$ cat src/rtl/ppu_cpu_regs.sv
// CPU-facing PPU register file: decodes $2000-$2007 (mirrored), holds ctrl/mask/scroll/status
// state, issues single $2007 VRAM accesses to the arbiter and drives NMI.
//
// state   | meaning
// --------+----------------------------------------------------------
// ST_IDLE | no VRAM access outstanding; a $2007 event issues one
// ST_REQ  | VRAM_REQ held with stable addr/data until VRAM_ACK
module ppu_cpu_regs #(
    parameter bit PALETTE_BYPASS = 1'b1
) (
    input  logic        CLK,
    input  logic        RESET,
    input  logic [2:0]  CPU_ADDR,
    input  logic [7:0]  CPU_DATA_IN,
    input  logic        CPU_wren,
    input  logic        CPU_rden,
    output logic [7:0]  CPU_DATA_OUT,
    input  logic        VBLANK_SET,
    input  logic        VBLANK_CLR,
    input  logic        SPR0_SET,
    input  logic        SPR_OVF_SET,
    output logic        NMI,
    output logic [7:0]  CTRL_OUT,
    output logic [7:0]  MASK_OUT,
    output logic [14:0] SCROLL_T,
    output logic [2:0]  FINE_X,
    output logic [13:0] VRAM_ADDR,
    output logic [7:0]  VRAM_WDATA,
    output logic        VRAM_WE,
    output logic        VRAM_REQ,
    input  logic        VRAM_ACK,
    input  logic [7:0]  VRAM_RDATA,
    output logic [7:0]  OAM_ADDR,
    output logic        OAM_WE,
    output logic [7:0]  OAM_WDATA,
    input  logic [7:0]  OAM_RDATA
);

    localparam logic [0:0] ST_IDLE = 1'b0;
    localparam logic [0:0] ST_REQ  = 1'b1;

    localparam logic [2:0] A_CTRL   = 3'd0;
    localparam logic [2:0] A_MASK   = 3'd1;
    localparam logic [2:0] A_STATUS = 3'd2;
    localparam logic [2:0] A_OAMADR = 3'd3;
    localparam logic [2:0] A_OAMDAT = 3'd4;
    localparam logic [2:0] A_SCROLL = 3'd5;
    localparam logic [2:0] A_ADDR   = 3'd6;
    localparam logic [2:0] A_DATA   = 3'd7;

    logic [0:0]  r_state;
    logic        r_strobe_d;
    logic [7:0]  r_ctrl;
    logic [7:0]  r_mask;
    logic [14:0] r_v;
    logic [14:0] r_t;
    logic [2:0]  r_fine_x;
    logic        r_w;
    logic [7:0]  r_io;
    logic [7:0]  r_buf;
    logic [7:0]  r_dout;
    logic        r_vblank;
    logic        r_spr0;
    logic        r_ovf;
    logic        r_nmi;
    logic [13:0] r_vram_addr;
    logic [7:0]  r_vram_wdata;
    logic        r_vram_we;
    logic        r_pal;
    logic [7:0]  r_oam_addr;
    logic        r_oam_we;
    logic [7:0]  r_oam_wdata;

    logic        w_strobe;
    logic        w_event;
    logic        w_wr_ev;
    logic        w_rd_ev;
    logic        w_rd_status;
    logic        w_rd_accept;
    logic        w_vram_issue;
    logic [14:0] w_v_inc;
    logic [14:0] w_v_next;
    logic [7:0]  w_status;
    logic [7:0]  w_rd_data;

    // One event per CPU access; a simultaneous wren/rden counts as a write.
    assign w_strobe    = CPU_wren | CPU_rden;
    assign w_event     = w_strobe & ~r_strobe_d;
    assign w_wr_ev     = w_event & CPU_wren;
    assign w_rd_ev     = w_event & ~CPU_wren;
    assign w_rd_status = w_rd_ev & (CPU_ADDR == A_STATUS);
    assign w_rd_accept = (CPU_ADDR != A_DATA) || (r_state == ST_IDLE);

    assign w_vram_issue = w_event & (CPU_ADDR == A_DATA) & (r_state == ST_IDLE);
    assign w_v_inc      = r_ctrl[2] ? 15'd32 : 15'd1;
    assign w_v_next     = r_v + w_v_inc;

    // A vblank set racing the status read is reported as clear; the flag still ends set.
    assign w_status = {r_vblank & ~VBLANK_SET, r_spr0, r_ovf, r_io[4:0]};

    always_comb begin
        w_rd_data = r_io;
        case (CPU_ADDR)
            A_STATUS: w_rd_data = w_status;
            A_OAMDAT: w_rd_data = OAM_RDATA;
            A_DATA:   w_rd_data = r_buf;
            default:  w_rd_data = r_io;
        endcase
    end

    always_ff @(posedge CLK) begin
        if (RESET) begin
            r_state      <= ST_IDLE;
            r_strobe_d   <= 1'b0;
            r_ctrl       <= 8'h00;
            r_mask       <= 8'h00;
            r_v          <= 15'h0000;
            r_t          <= 15'h0000;
            r_fine_x     <= 3'd0;
            r_w          <= 1'b0;
            r_io         <= 8'h00;
            r_buf        <= 8'h00;
            r_dout       <= 8'h00;
            r_vblank     <= 1'b0;
            r_spr0       <= 1'b0;
            r_ovf        <= 1'b0;
            r_nmi        <= 1'b0;
            r_vram_addr  <= 14'h0000;
            r_vram_wdata <= 8'h00;
            r_vram_we    <= 1'b0;
            r_pal        <= 1'b0;
            r_oam_addr   <= 8'h00;
            r_oam_we     <= 1'b0;
            r_oam_wdata  <= 8'h00;
        end else begin
            r_strobe_d <= w_strobe;
            r_nmi      <= r_ctrl[7] & r_vblank;

            r_oam_we <= 1'b0;
            if (r_oam_we) begin
                r_oam_addr <= r_oam_addr + 8'd1;
            end

            if (VBLANK_SET) begin
                r_vblank <= 1'b1;
            end else if (VBLANK_CLR || w_rd_status) begin
                r_vblank <= 1'b0;
            end

            if (VBLANK_CLR) begin
                r_spr0 <= 1'b0;
            end else if (SPR0_SET) begin
                r_spr0 <= 1'b1;
            end

            if (VBLANK_CLR) begin
                r_ovf <= 1'b0;
            end else if (SPR_OVF_SET) begin
                r_ovf <= 1'b1;
            end

            case (r_state)
                ST_IDLE: begin
                    if (w_vram_issue) begin
                        r_state      <= ST_REQ;
                        r_vram_addr  <= r_v[13:0];
                        r_vram_we    <= CPU_wren;
                        r_vram_wdata <= CPU_DATA_IN;
                        r_pal        <= PALETTE_BYPASS & ~CPU_wren & (r_v[13:8] == 6'h3F);
                        r_v          <= w_v_next;
                    end
                end
                ST_REQ: begin
                    if (VRAM_ACK) begin
                        r_state   <= ST_IDLE;
                        r_vram_we <= 1'b0;
                        r_pal     <= 1'b0;
                        if (!r_vram_we) begin
                            r_buf <= VRAM_RDATA;
                        end
                        if (r_pal) begin
                            r_dout <= VRAM_RDATA;
                            r_io   <= VRAM_RDATA;
                        end
                    end
                end
                default: r_state <= ST_IDLE;
            endcase

            if (w_wr_ev) begin
                r_io <= CPU_DATA_IN;
                case (CPU_ADDR)
                    A_CTRL: begin
                        r_ctrl      <= CPU_DATA_IN;
                        r_t[11:10]  <= CPU_DATA_IN[1:0];
                    end
                    A_MASK:   r_mask     <= CPU_DATA_IN;
                    A_OAMADR: r_oam_addr <= CPU_DATA_IN;
                    A_OAMDAT: begin
                        r_oam_we    <= 1'b1;
                        r_oam_wdata <= CPU_DATA_IN;
                    end
                    A_SCROLL: begin
                        if (!r_w) begin
                            r_t[4:0] <= CPU_DATA_IN[7:3];
                            r_fine_x <= CPU_DATA_IN[2:0];
                            r_w      <= 1'b1;
                        end else begin
                            r_t[14:12] <= CPU_DATA_IN[2:0];
                            r_t[9:5]   <= CPU_DATA_IN[7:3];
                            r_w        <= 1'b0;
                        end
                    end
                    A_ADDR: begin
                        if (!r_w) begin
                            r_t[13:8] <= CPU_DATA_IN[5:0];
                            r_t[14]   <= 1'b0;
                            r_w       <= 1'b1;
                        end else begin
                            r_t[7:0] <= CPU_DATA_IN;
                            r_v      <= {r_t[14:8], CPU_DATA_IN};
                            r_w      <= 1'b0;
                        end
                    end
                    default: ;
                endcase
            end

            // A $2007 read arriving while busy is dropped and leaves the read data alone.
            if (w_rd_ev && w_rd_accept) begin
                r_dout <= w_rd_data;
                r_io   <= w_rd_data;
            end
            if (w_rd_status) begin
                r_w <= 1'b0;
            end
        end
    end

    assign CPU_DATA_OUT = r_dout;
    assign NMI          = r_nmi;
    assign CTRL_OUT     = r_ctrl;
    assign MASK_OUT     = r_mask;
    assign SCROLL_T     = r_t;
    assign FINE_X       = r_fine_x;
    assign VRAM_ADDR    = r_vram_addr;
    assign VRAM_WDATA   = r_vram_wdata;
    assign VRAM_WE      = r_vram_we;
    assign VRAM_REQ     = (r_state == ST_REQ);
    assign OAM_ADDR     = r_oam_addr;
    assign OAM_WE       = r_oam_we;
    assign OAM_WDATA    = r_oam_wdata;

endmodule

$ cat config.mk
export PLATFORM = ihp-sg13g2
export DESIGN_NAME = ppu_cpu_regs
export DESIGN_NICKNAME = d
export VERILOG_FILES = /design/src/rtl/ppu_cpu_regs.sv
export SDC_FILE = /design/constraint.sdc
export NUM_CORES = 1
export LEC_CHECK = 0
export BUFFER_PORTS_ARGS = -buffer_cell sg13g2_buf_1
export CORE_MARGIN = 20
export CORE_UTILIZATION = 45
export CTS_CLUSTER_DIAMETER = 80
export DETAILED_ROUTE_END_ITERATION = 8
export PLACE_DENSITY = 0.76
export SLEW_MARGIN = 20
export SYNTH_ARGS = -nofsm -noshare
export SYNTH_HDL_FRONTEND = slang
export SYNTH_SLANG_ARGS = --single-unit
$ cat constraint.sdc
create_clock -name CLK -period 1.33 [get_ports CLK]
set_input_delay 0 -clock CLK [delete_from_list [all_inputs] [get_ports CLK]]
set_output_delay 0 -clock CLK [all_outputs]
set_load 0.01 [all_outputs]
======== After elaboration in Yosys (flattened, before gate mapping) ========
Index checks and enable logic that the tools add are counted.
storage, ports and cells
  word-level logic and storage cells ...... 126
  bits in registers ....................... 121
  input bits .............................. 36
  output and inout bits ................... 84
operators by class
  reduce and logical (&&, ||, !) cells .... 31
  eq/ne operators ......................... 15
  bitwise gates (word level) .............. 17
  add/subtract/negate cells ............... 2
  mux-type cells .......................... 36
operators by type and width
  operator               number
  $mux W8                10
  $mux W15               5
  $pmux W8 S3            1
  $pmux W10 S2           1
  $add A15 B6 Y15        1
  $reduce_and A3 Y1      5
  $eq A3 B3 Y1 const B   4
  $ne A2 B2 Y1 const B   6
  $reduce_and A2 Y1      6
  $reduce_and A4 Y1      3
  $reduce_bool A2 Y1     6
  $mux W5                2
  $and A1 B1 Y1          9
  $mux W1                9
  $reduce_bool A3 Y1     3
  $add A8 B1 Y8 const B  1
  $reduce_or A2 Y1       4
  $mux W7                1
  $not A1 Y1             7
  $eq A3 B2 Y1 const B   2
  $eq A6 B6 Y1 const B   1
  $mux W6                1
  $pmux W1 S2            3
  $pmux W3 S2            1
  other kinds (8)        9

======== Depth between registers and ports, before layout ========
Gate-level depths: netlist of the first run.
  depth in word-level cells ............... 9
  gate-level depth with buffers ........... 8
  gate-level depth less buffers ........... 5

======== Worst setup path before layout of the first run ========
No wires, ideal clock.
  path kind ............................... register to register
  start ................................... register r_state (netlist: VRAM_REQ)
  end ..................................... register r_v[11]
  stages on the path, launching flop included .. 7
  library setup time ...................... 0.124 ns
  setup slack ............................. 0.218 ns
  data required time ...................... 1.206 ns
  arrival time ............................ 0.989 ns
  period minus slack after synthesis ...... 1.112 ns
  path buffers ............................ 1
  cell sequence ........................... dfrbpq_1 -> or2_1 -> buf_1 -> nor4_2 -> nand4_1 -> xor2_1 -> a21oi_1
between the ends
  word-level cells in the longest chain between the ends .. 7
RTL lines
  element                 line  RTL
  from (decl)             51    logic [0:0] r_state;
  from (signal assigned)  113   r_state <= ST_IDLE;
  from (signal assigned)  165   r_state <= ST_REQ;
  from (signal assigned)  175   r_state <= ST_IDLE;
  $not A1 Y1 (no line)    -
  $and A1 B1 Y1           94    assign w_vram_issue = w_event & (CPU_ADDR == A_DATA) & (r_state == ST_IDLE);
  $mux W15                164   if (w_vram_issue) begin
  $mux W15 (*)            162   case (r_state)
  $mux W15                215   if (!r_w) begin
  $mux W15                192   case (CPU_ADDR)
  $mux W15 (*)            190   if (w_wr_ev) begin
  to (signal assigned)    170   r_v <= w_v_next;
  to (signal assigned)    221   r_v <= {r_t[14:8], CPU_DATA_IN};
  to (decl)               55    logic [14:0] r_v;
Mark *: on every way between the ends. The rest lies on a longest branch, timed or not.
A chain may end at the register's enable or synchronous reset.

======== Final worst setup path of the first run ========
  start ................................... input CPU_wren
  end ..................................... register r_oam_addr[5] (netlist: OAM_ADDR[5])
between the ends
  word-level cells in the longest chain between the ends .. 4
RTL lines
  element               line  RTL
  from (decl)           15    input logic CPU_wren,
  $or A1 B1 Y1          87    assign w_strobe = CPU_wren | CPU_rden;
  $and A1 B1 Y1         88    assign w_event = w_strobe & ~r_strobe_d;
  $and A1 B1 Y1 (*)     89    assign w_wr_ev = w_event & CPU_wren;
  $mux W8 (*)           190
  to (signal assigned)  141   r_oam_addr <= r_oam_addr + 8'd1;
  to (decl)             70    logic [7:0] r_oam_addr;
Marks and branches as above.

==> run summary, run 1 <==
FF+latch count, synth -> 120
Via density -> 5.63
CTS tree -> built
Crit path arrival time -> 1480 ps
Final Max Tran Viols -> 0
Placer Congestion -> 0.534
Ports -> 120
Clock Latency Late Sink -> 370 ps
Synth area leader -> dfrbpq_1
cell with the most instances after synthesis -> nand2_1
die width -> 199 um
max incr delay on CP -> 360 ps
gr usage total -> 9.25%
first-pass GRT wire length -> 41.0 mm
residual DRC count -> 0
Max FO, Critical Path -> 8
Cells after Synth -> 710
H-tree depth -> 5
Die Area -> 39800 um^2
WP buf/inv -> 3
Metal2 wire length -> 13.6 mm
Hold Crit Class -> in -> reg
register area share after synthesis -> 51.4%
area grow syn2layout -> 34.1%
max_slew headroom -> 87.1%
static leakage -> 667 nW
Reg clk slew, reported paths -> 20 ps
cell-internal power -> 8.76 mW
Final Cycle Share -> 95.1%
most used cell, CP -> buf_1
post-synth top area share -> 51.4%
Syn Area/Cell -> 16.1 um^2
Final WS setup -> 64.8 ps
antenna violations before repair -> 0
worst slack, placed -> 84.8 ps
Post-DRT Antenna Nets -> 0
violated checks -> fanout limit
total CTS buffers -> 49
Power Density -> 688 nW/um^2
Vias -> 5972
max-cap violations -> 0
Critical Path End Type -> register
Final Hold Viols -> 0
largest net degree at the start of global routing -> 17
max-fanout violation count -> 1
dpl cells -> 968
initial core utilization -> 46.5%
Layout Nets -> 1091
Final setup viols -> 0
CP delay by family, top -> simple AND/OR/NAND/NOR gates
switching power -> 1.81 mW
wire length per cell -> 25.6 um
total core area -> 24600 um^2
# rows -> 41
Die Y -> 199 um
hold slack -> 17.7 ps
# port buffers -> 119
Reg-to-Reg Start -> r_strobe_d
CP startpoint kind -> input pin
RSZ-0062 raised after global routing -> no
CTS max path bufs -> 3
CP Data Required Time -> 1540 ps
number of inserted diodes -> 0
TritonRoute pass-1 iters -> 5
hpwl dp -> 20.4 mm
top cells by count, synth -> 126 x nand2_1, 120 x dfrbpq_1, 98 x a21oi_1
HP Start -> CPU_DATA_IN[2]
hold path cells -> 4
Clk pwr share -> 47.6%
main flop type after synthesis -> dfrbpq_1
status -> complete, but fails checks
n_taps -> 0
1st-iter DRT viols -> 429
Synth Cell Area -> 11400 um^2
Worst Max-Slew Pin Slew -> 323 ps
Sw Ratio -> 17.1%
CP Cell Sequence -> dlygate4sd3_1 > buf_1 > nor2b_2 > and4_1 > buf_1 > nor2_1 > nor3_1
sequential share of power -> 47.4%
hold worst-path end -> VRAM_WDATA[2]
Comb pwr share -> 5.0%
R2R setup slack -> 70 ps
Sink Count -> 120
Fmax -> 0.790 GHz
WS Path Type -> in -> reg
Peak VDD IR -> 7.41 mV
Metal4 wire length -> 1.34 mm
CP max-delay cell -> dlygate4sd3_1
Congestion Overflow GR -> 0
fraction of layout cells with a size suffix above 1 -> 6.41%
CTS root buf -> buf_8
Synth area leaders -> dfrbpq_1 51%, nand2_1 8.0%, a21oi_1 7.8%
vias in the first global route -> 5959
Worst Skew -> 5.49 ps
Routed WL -> 27.1 mm
fin crit period -> 1270 ps
Fin Setup TNS -> 0 ps
final cell count without fillers -> 1061
Netlist cell types -> 35
FF-to-FF path depth -> 5
Metal3 WL -> 12.1 mm
reg-to-reg endpoint -> OAM_ADDR[5]
Synth warnings -> 1
[routing by layer]
metal / up-vias / part of all wire, % / GRT usage [%]
Metal1: 3102 / - / -
Metal2: 2700 / 50 / 22.7
Metal3: 156 / 45 / 14.8
Metal4: 14 / 4.9 / 0.338
Metal5: - / 0.13 / 0
[state kept, by name (all words and copies together), names as in the netlist, 3 cells and up]
| name | cells |
|---|---|
| VRAM_ADDR | 14 |
| SCROLL_T | 15 |
| CPU_DATA_OUT | 8 |
| VRAM_WDATA | 8 |
| r_io | 8 |
| r_v | 14 |
| MASK_OUT | 8 |
| CTRL_OUT | 8 |
| OAM_WDATA | 8 |
| OAM_ADDR | 8 |
| r_buf | 8 |
| FINE_X | 3 |
[timing repair]
action,CTS,global route
hold buffers,30,0
setup buffers,0,6
hold endpoints to repair,49,0
resized for setup,0,0
setup endpoints to repair,0,2
[per-stage QoR]
stage,instance area (um^2),utilization [%],power (mW)
5_1_grt,15300,62.3,10.9
4_1_cts,15300,62.1,10.6
6_report,15300,62.3,10.6
2_1_floorplan,12300,-,5.35
3_5_place_dp,13300,53.8,5.50
3_3_place_gp,13300,53.8,5.49
[power groups by stage]
stage	registers, mW	clock network [mW]	logic [mW]
floorplan	5.05	0	0.301
global placement	5.05	0	0.449
detailed placement	5.05	0	0.454
CTS	5.01	5.06	0.514
global route	5.01	5.25	0.582
finish	5.01	5.03	0.526
[layout make-up]
class,count,area [um^2]
tie cells,120,871
fillers,1300,9280
inverters,13,70.8
clock buffers,49,1500
flip-flops and latches,120,5880
clock inverters,8,43.5
multi-input cells,509,4910
repair buffers,242,2060
[kinds of logic after synthesis]
kind of cell / after synthesis / synth area share (%)
other cells: 1 / 0.0634
xor+xnor: 20 / 2.54
mux: 28 / 4.44
flops: 120 / 51.4
compound gates: 161 / 13.5
simple gates: 300 / 22.4
buf+inv: 80 / 5.64
[how the worst max path moves through the flow]
stage	end	depth (start not counted)	slack, ps	from
CTS	r_io[7]	5	50	VRAM_REQ
floorplan	r_v[11]	6	220	VRAM_REQ
global route	OAM_ADDR[5]	5	9	r_strobe_d
global placement	CPU_DATA_OUT[4]	5	140	VRAM_REQ
detailed placement	r_io[4]	5	80	r_strobe_d
finish	OAM_ADDR[5]	7	60	CPU_wren
[worst register-to-register path, delay by kind of cell (launching register included)]
| kind | cells | stage delay (ps) |
|---|---|---|
| simple gates | 4 | 730 |
| buf+inv | 1 | 160 |
| flops | 1 | 220 |
[layout by cell type, fill, tap and decap left out, drive strengths merged]
cell / n
buf: 261
tiehi: 120
nor3: 19
nor4: 4
and3: 3
nand4: 7
nand3: 38
and2: 10
or4: 1
nor2: 38
and4: 5
dfrbpq: 120
o21ai: 40
nand3b: 4
nand2b: 23
or2: 13
nor2b: 6
dlygate4sd3: 30
a21oi: 98
a21o: 2
a221oi: 12
nand2: 127
or3: 2
xor2: 10
a22oi: 9
xnor2: 10
mux2: 28
inv: 21
Power figures use the tool's default switching activity.
==> run 2: changes to the inputs <==
--- a/config.mk
+++ b/config.mk
@@ -5,12 +5,13 @@
 export SDC_FILE = /design/constraint.sdc
 export NUM_CORES = 1
 export LEC_CHECK = 0
+export ABC_AREA = 1
 export BUFFER_PORTS_ARGS = -buffer_cell sg13g2_buf_1
 export CORE_MARGIN = 20
 export CORE_UTILIZATION = 45
 export CTS_CLUSTER_DIAMETER = 80
 export DETAILED_ROUTE_END_ITERATION = 8
-export PLACE_DENSITY = 0.76
+export PLACE_DENSITY = 0.77
 export SLEW_MARGIN = 20
 export SYNTH_ARGS = -nofsm -noshare
 export SYNTH_HDL_FRONTEND = slang
==> run 2 against run 1 <==
The run still ends with fanout limit unresolved. Sequential share of layout area is 1.6 points higher. Synthesized cell count is 7.3% lower. Core utilization is 3.3 points higher. Largest power group is now sequential cells. Highest routed layer unchanged.
==> run summary, run 2 <==
Synth Cell Area -> 10500 um^2 (-8.2%)
Layout Nets -> 1052 (-3.6%)
CP startpoint kind -> register
fraction of layout cells with a size suffix above 1 -> 9.49% (+3.1 points)
TritonRoute pass-1 iters -> 4 (-1)
Via density -> 5.55 (-1.3%)
FF+latch area -> 5880 um^2 (unchanged)
Crit path arrival time -> 1480 ps (about the same)
cell with the most instances after synthesis -> a21oi_1
commonest non-fill, non-tap cell in the layout -> buf_1
CTS tree -> built
Vias -> 5675 (-5.0%)
Congestion Overflow GR -> 0 (unchanged)
number of inserted diodes -> 0 (unchanged)
Max FO, Critical Path -> 8 (unchanged)
Clk pwr share -> 47.0% (-0.6 points)
multi-input logic area -> 3910 um^2 (-20%)
# rows -> 39 (-4.9%)
GRT Max-Usage Layer -> Metal2
H-tree depth -> 5 (unchanged)
Sw Ratio -> 17.1% (about the same)
largest net degree at the start of global routing -> 17 (unchanged)
final cell count without fillers -> 1022 (-3.7%)
Synth area leaders -> dfrbpq_1 56%, a21oi_1 11%, o21ai_1 10%
CP Data Required Time -> 1560 ps (+20 ps)
hold slack -> 19.7 ps (+2.00 ps)
R2R setup slack -> 80 ps (about the same)
static leakage -> 580 nW (-13%)
top cells by count, synth -> 128 x a21oi_1, 120 x dfrbpq_1, 120 x o21ai_1
post-layout util -> 65.6% (+3.3 points)
register area share after synthesis -> 56.0% (+4.6 points)
Clock Latency Late Sink -> 370 ps (about the same)
total CTS buffers -> 49 (unchanged)
Fin Setup TNS -> 0 ps (unchanged)
Final Max Tran Viols -> 0 (unchanged)
Critical Path End Type -> register
violated checks -> fanout limit
total core area -> 22400 um^2 (-8.9%)
Reg clk slew, reported paths -> 20 ps (about the same)
CTS max path bufs -> 3 (unchanged)
total power -> 10.6 mW (+0.70%)
residual DRC count -> 0 (unchanged)
Metal2 Resource Use GR -> 23.4% (+0.65 points)
area grow syn2layout -> 40.2%
max_slew headroom -> 88.3% (+1.1 points)
fin crit period -> 1250 ps (-15.6 ps)
n_taps -> 0 (unchanged)
Die Y -> 193 um (-3.4%)
Placer Congestion -> 0.512 (-4.2%)
die width -> 193 um (-3.4%)
Final setup viols -> 0 (unchanged)
GR Util Metal3 -> 13.8% (-1.0 points)
Fmax -> 0.800 GHz (+1.3%)
max-cap violations -> 0 (unchanged)
Routed WL -> 25.3 mm (-6.9%)
# port buffers -> 119 (unchanged)
fill count -> 1116 (-14%)
Sink Count -> 120 (unchanged)
Hold Crit Class -> in -> reg
Synth warnings -> 1 (unchanged)
Synth area leader -> dfrbpq_1
post-synth top area share -> 56.0% (+4.6 points)
first-pass GRT wire length -> 37.9 mm (-7.5%)
Power Density -> 723 nW/um^2 (+5.0%)
hpwl dp -> 18.8 mm (-8.0%)
max-fanout violation count -> 1 (unchanged)
FF+latch count, synth -> 120 (unchanged)
CTS root buf -> buf_8
antenna violations before repair -> 0 (unchanged)
Largest register FFs -> 15 (unchanged)
1st-iter DRT viols -> 312 (-27%)
Syn Area/Cell -> 16.0 um^2 (-0.98%)
cell-internal power -> 8.82 mW (+0.70%)
Netlist cell types -> 28 (-20%)
most frequent cells in the layout -> 175 x buf_1, 126 x a21oi_1, 120 x dfrbpq_1, 120 x tiehi, 120 x o21ai_1
WS Path Type -> reg -> reg
sequential share of power -> 47.8% (+0.4 points)
Worst Skew -> 7.48 ps (+1.99 ps)
dpl cells -> 920 (-5.0%)
vias in the first global route -> 5659 (-5.0%)
initial core utilization -> 46.8% (+0.34 points)
Peak VDD IR -> 18.1 mV (+140%)
Comb pwr share -> 5.2% (+0.2 points)
gr usage total -> 9.13% (-0.13 points)
main flop type after synthesis -> dfrbpq_1
status -> complete, but fails checks
Cells after Synth -> 658 (-7.3%)
Metal4 usage -> 0.448% (+0.11 points)
Post-DRT Antenna Nets -> 0 (unchanged)
Worst Max-Slew Pin Slew -> 295 ps (-28.1 ps)
switching power -> 1.82 mW (+0.68%)
Die Area -> 37200 um^2 (-6.6%)
Final Hold Viols -> 0 (unchanged)
RSZ-0062 raised after global routing -> yes
Final Cycle Share -> 94.0% (-1.2 points)
wire length per cell -> 24.7 um (-3.4%)
Ports -> 120 (unchanged)
## run 2: changes by cell type after synthesis, moves of 6 or more
| cell | before | now |
|---|---|---|
| a221oi_1 | 12 | 1 |
| nand2_1 | 126 | 42 |
| a21oi_1 | 98 | 128 |
| nand3_1 | 38 | 24 |
| mux2_1 | 28 | 0 |
| o21ai_1 | 40 | 120 |
| inv_1 | 13 | 69 |
| buf_1 | 46 | 24 |
| and2_1 | 10 | 2 |
| nor2_2 | 1 | 7 |
| nand2b_1 | 23 | 4 |
| xor2_1 | 10 | 2 |
| or2_1 | 13 | 0 |
| buf_2 | 19 | 13 |
## run 2: cell type report
cell class                 count  area share, %
clock inverter                 8          0.296
tie                          120           5.91
multi-input combinational    423           26.5
timing repair buffer         227           14.2
inverter                      75           2.91
sequential                   120           39.9
clock buffer                  49           10.2
## run 2: power by group through the flow
| stage | logic, mW | clock network [mW] | registers, mW |
|---|---|---|---|
| 2_1_floorplan | 0.264 | 0 | 5.12 |
| 3_3_place_gp | 0.451 | 0 | 5.12 |
| 3_5_place_dp | 0.460 | 0 | 5.12 |
| 4_1_cts | 0.533 | 5.03 | 5.08 |
| 5_1_grt | 0.612 | 5.25 | 5.09 |
| 6_report | 0.550 | 5.00 | 5.08 |
## run 2: final timing paths
kind,start,end,cells after the start
setup / recovery,r_strobe_d,CTRL_OUT[5],8
hold / removal,OAM_RDATA[2],r_io[2],5
setup reg to reg,r_strobe_d,CTRL_OUT[5],8
hold reg to reg,VRAM_ADDR[0],VRAM_ADDR[0],2
## run 2: repair_timing
| item | 4_1_cts | 5_1_grt |
|---|---|---|
| endpoints found under the hold margin | 59 | 0 |
| hold buffers | 38 | 0 |
| resized for setup | 0 | 14 |
| setup buffers | 0 | 7 |
| setup endpoints to repair | 0 | 42 |
## run 2: worst max-delay path, cell delays in order (launching register included)
cell and delay (ps):
dfrbpq_1 220, nor2_2 120, inv_4 50, nor2_1 130, nand2_1 150, inv_2 130, buf_2 150, o21ai_1 70
a21oi_1 80
## run 2: metal layers
layer / up-vias / wire, um
Metal1: 2930 / -
Metal2: 2544 / 13600
Metal3: 199 / 10400
Metal4: 2 / 1230
Metal5: - / 6
## run 2: cells by family (layout without fill, tap and decap cells)
| logic type | Yosys count | after routing | share of synthesized area [%] |
|---|---|---|---|
| xor+xnor | 15 | 15 | 2.07 |
| simple gates | 151 | 151 | 12.2 |
| flops | 120 | 120 | 56.0 |
| compound gates | 257 | 257 | 22.4 |
| other cells | 1 | 120 | 0.0691 |
| buf+inv | 114 | 359 | 7.29 |
## run 2: metrics by stage
step	instance area, um^2	worst slack (ps)
floorplan	11400	224
global placement	12400	65.1
detailed placement	12400	12.1
CTS	14600	21.8
global route	14700	-43.0
finish	14700	80.4
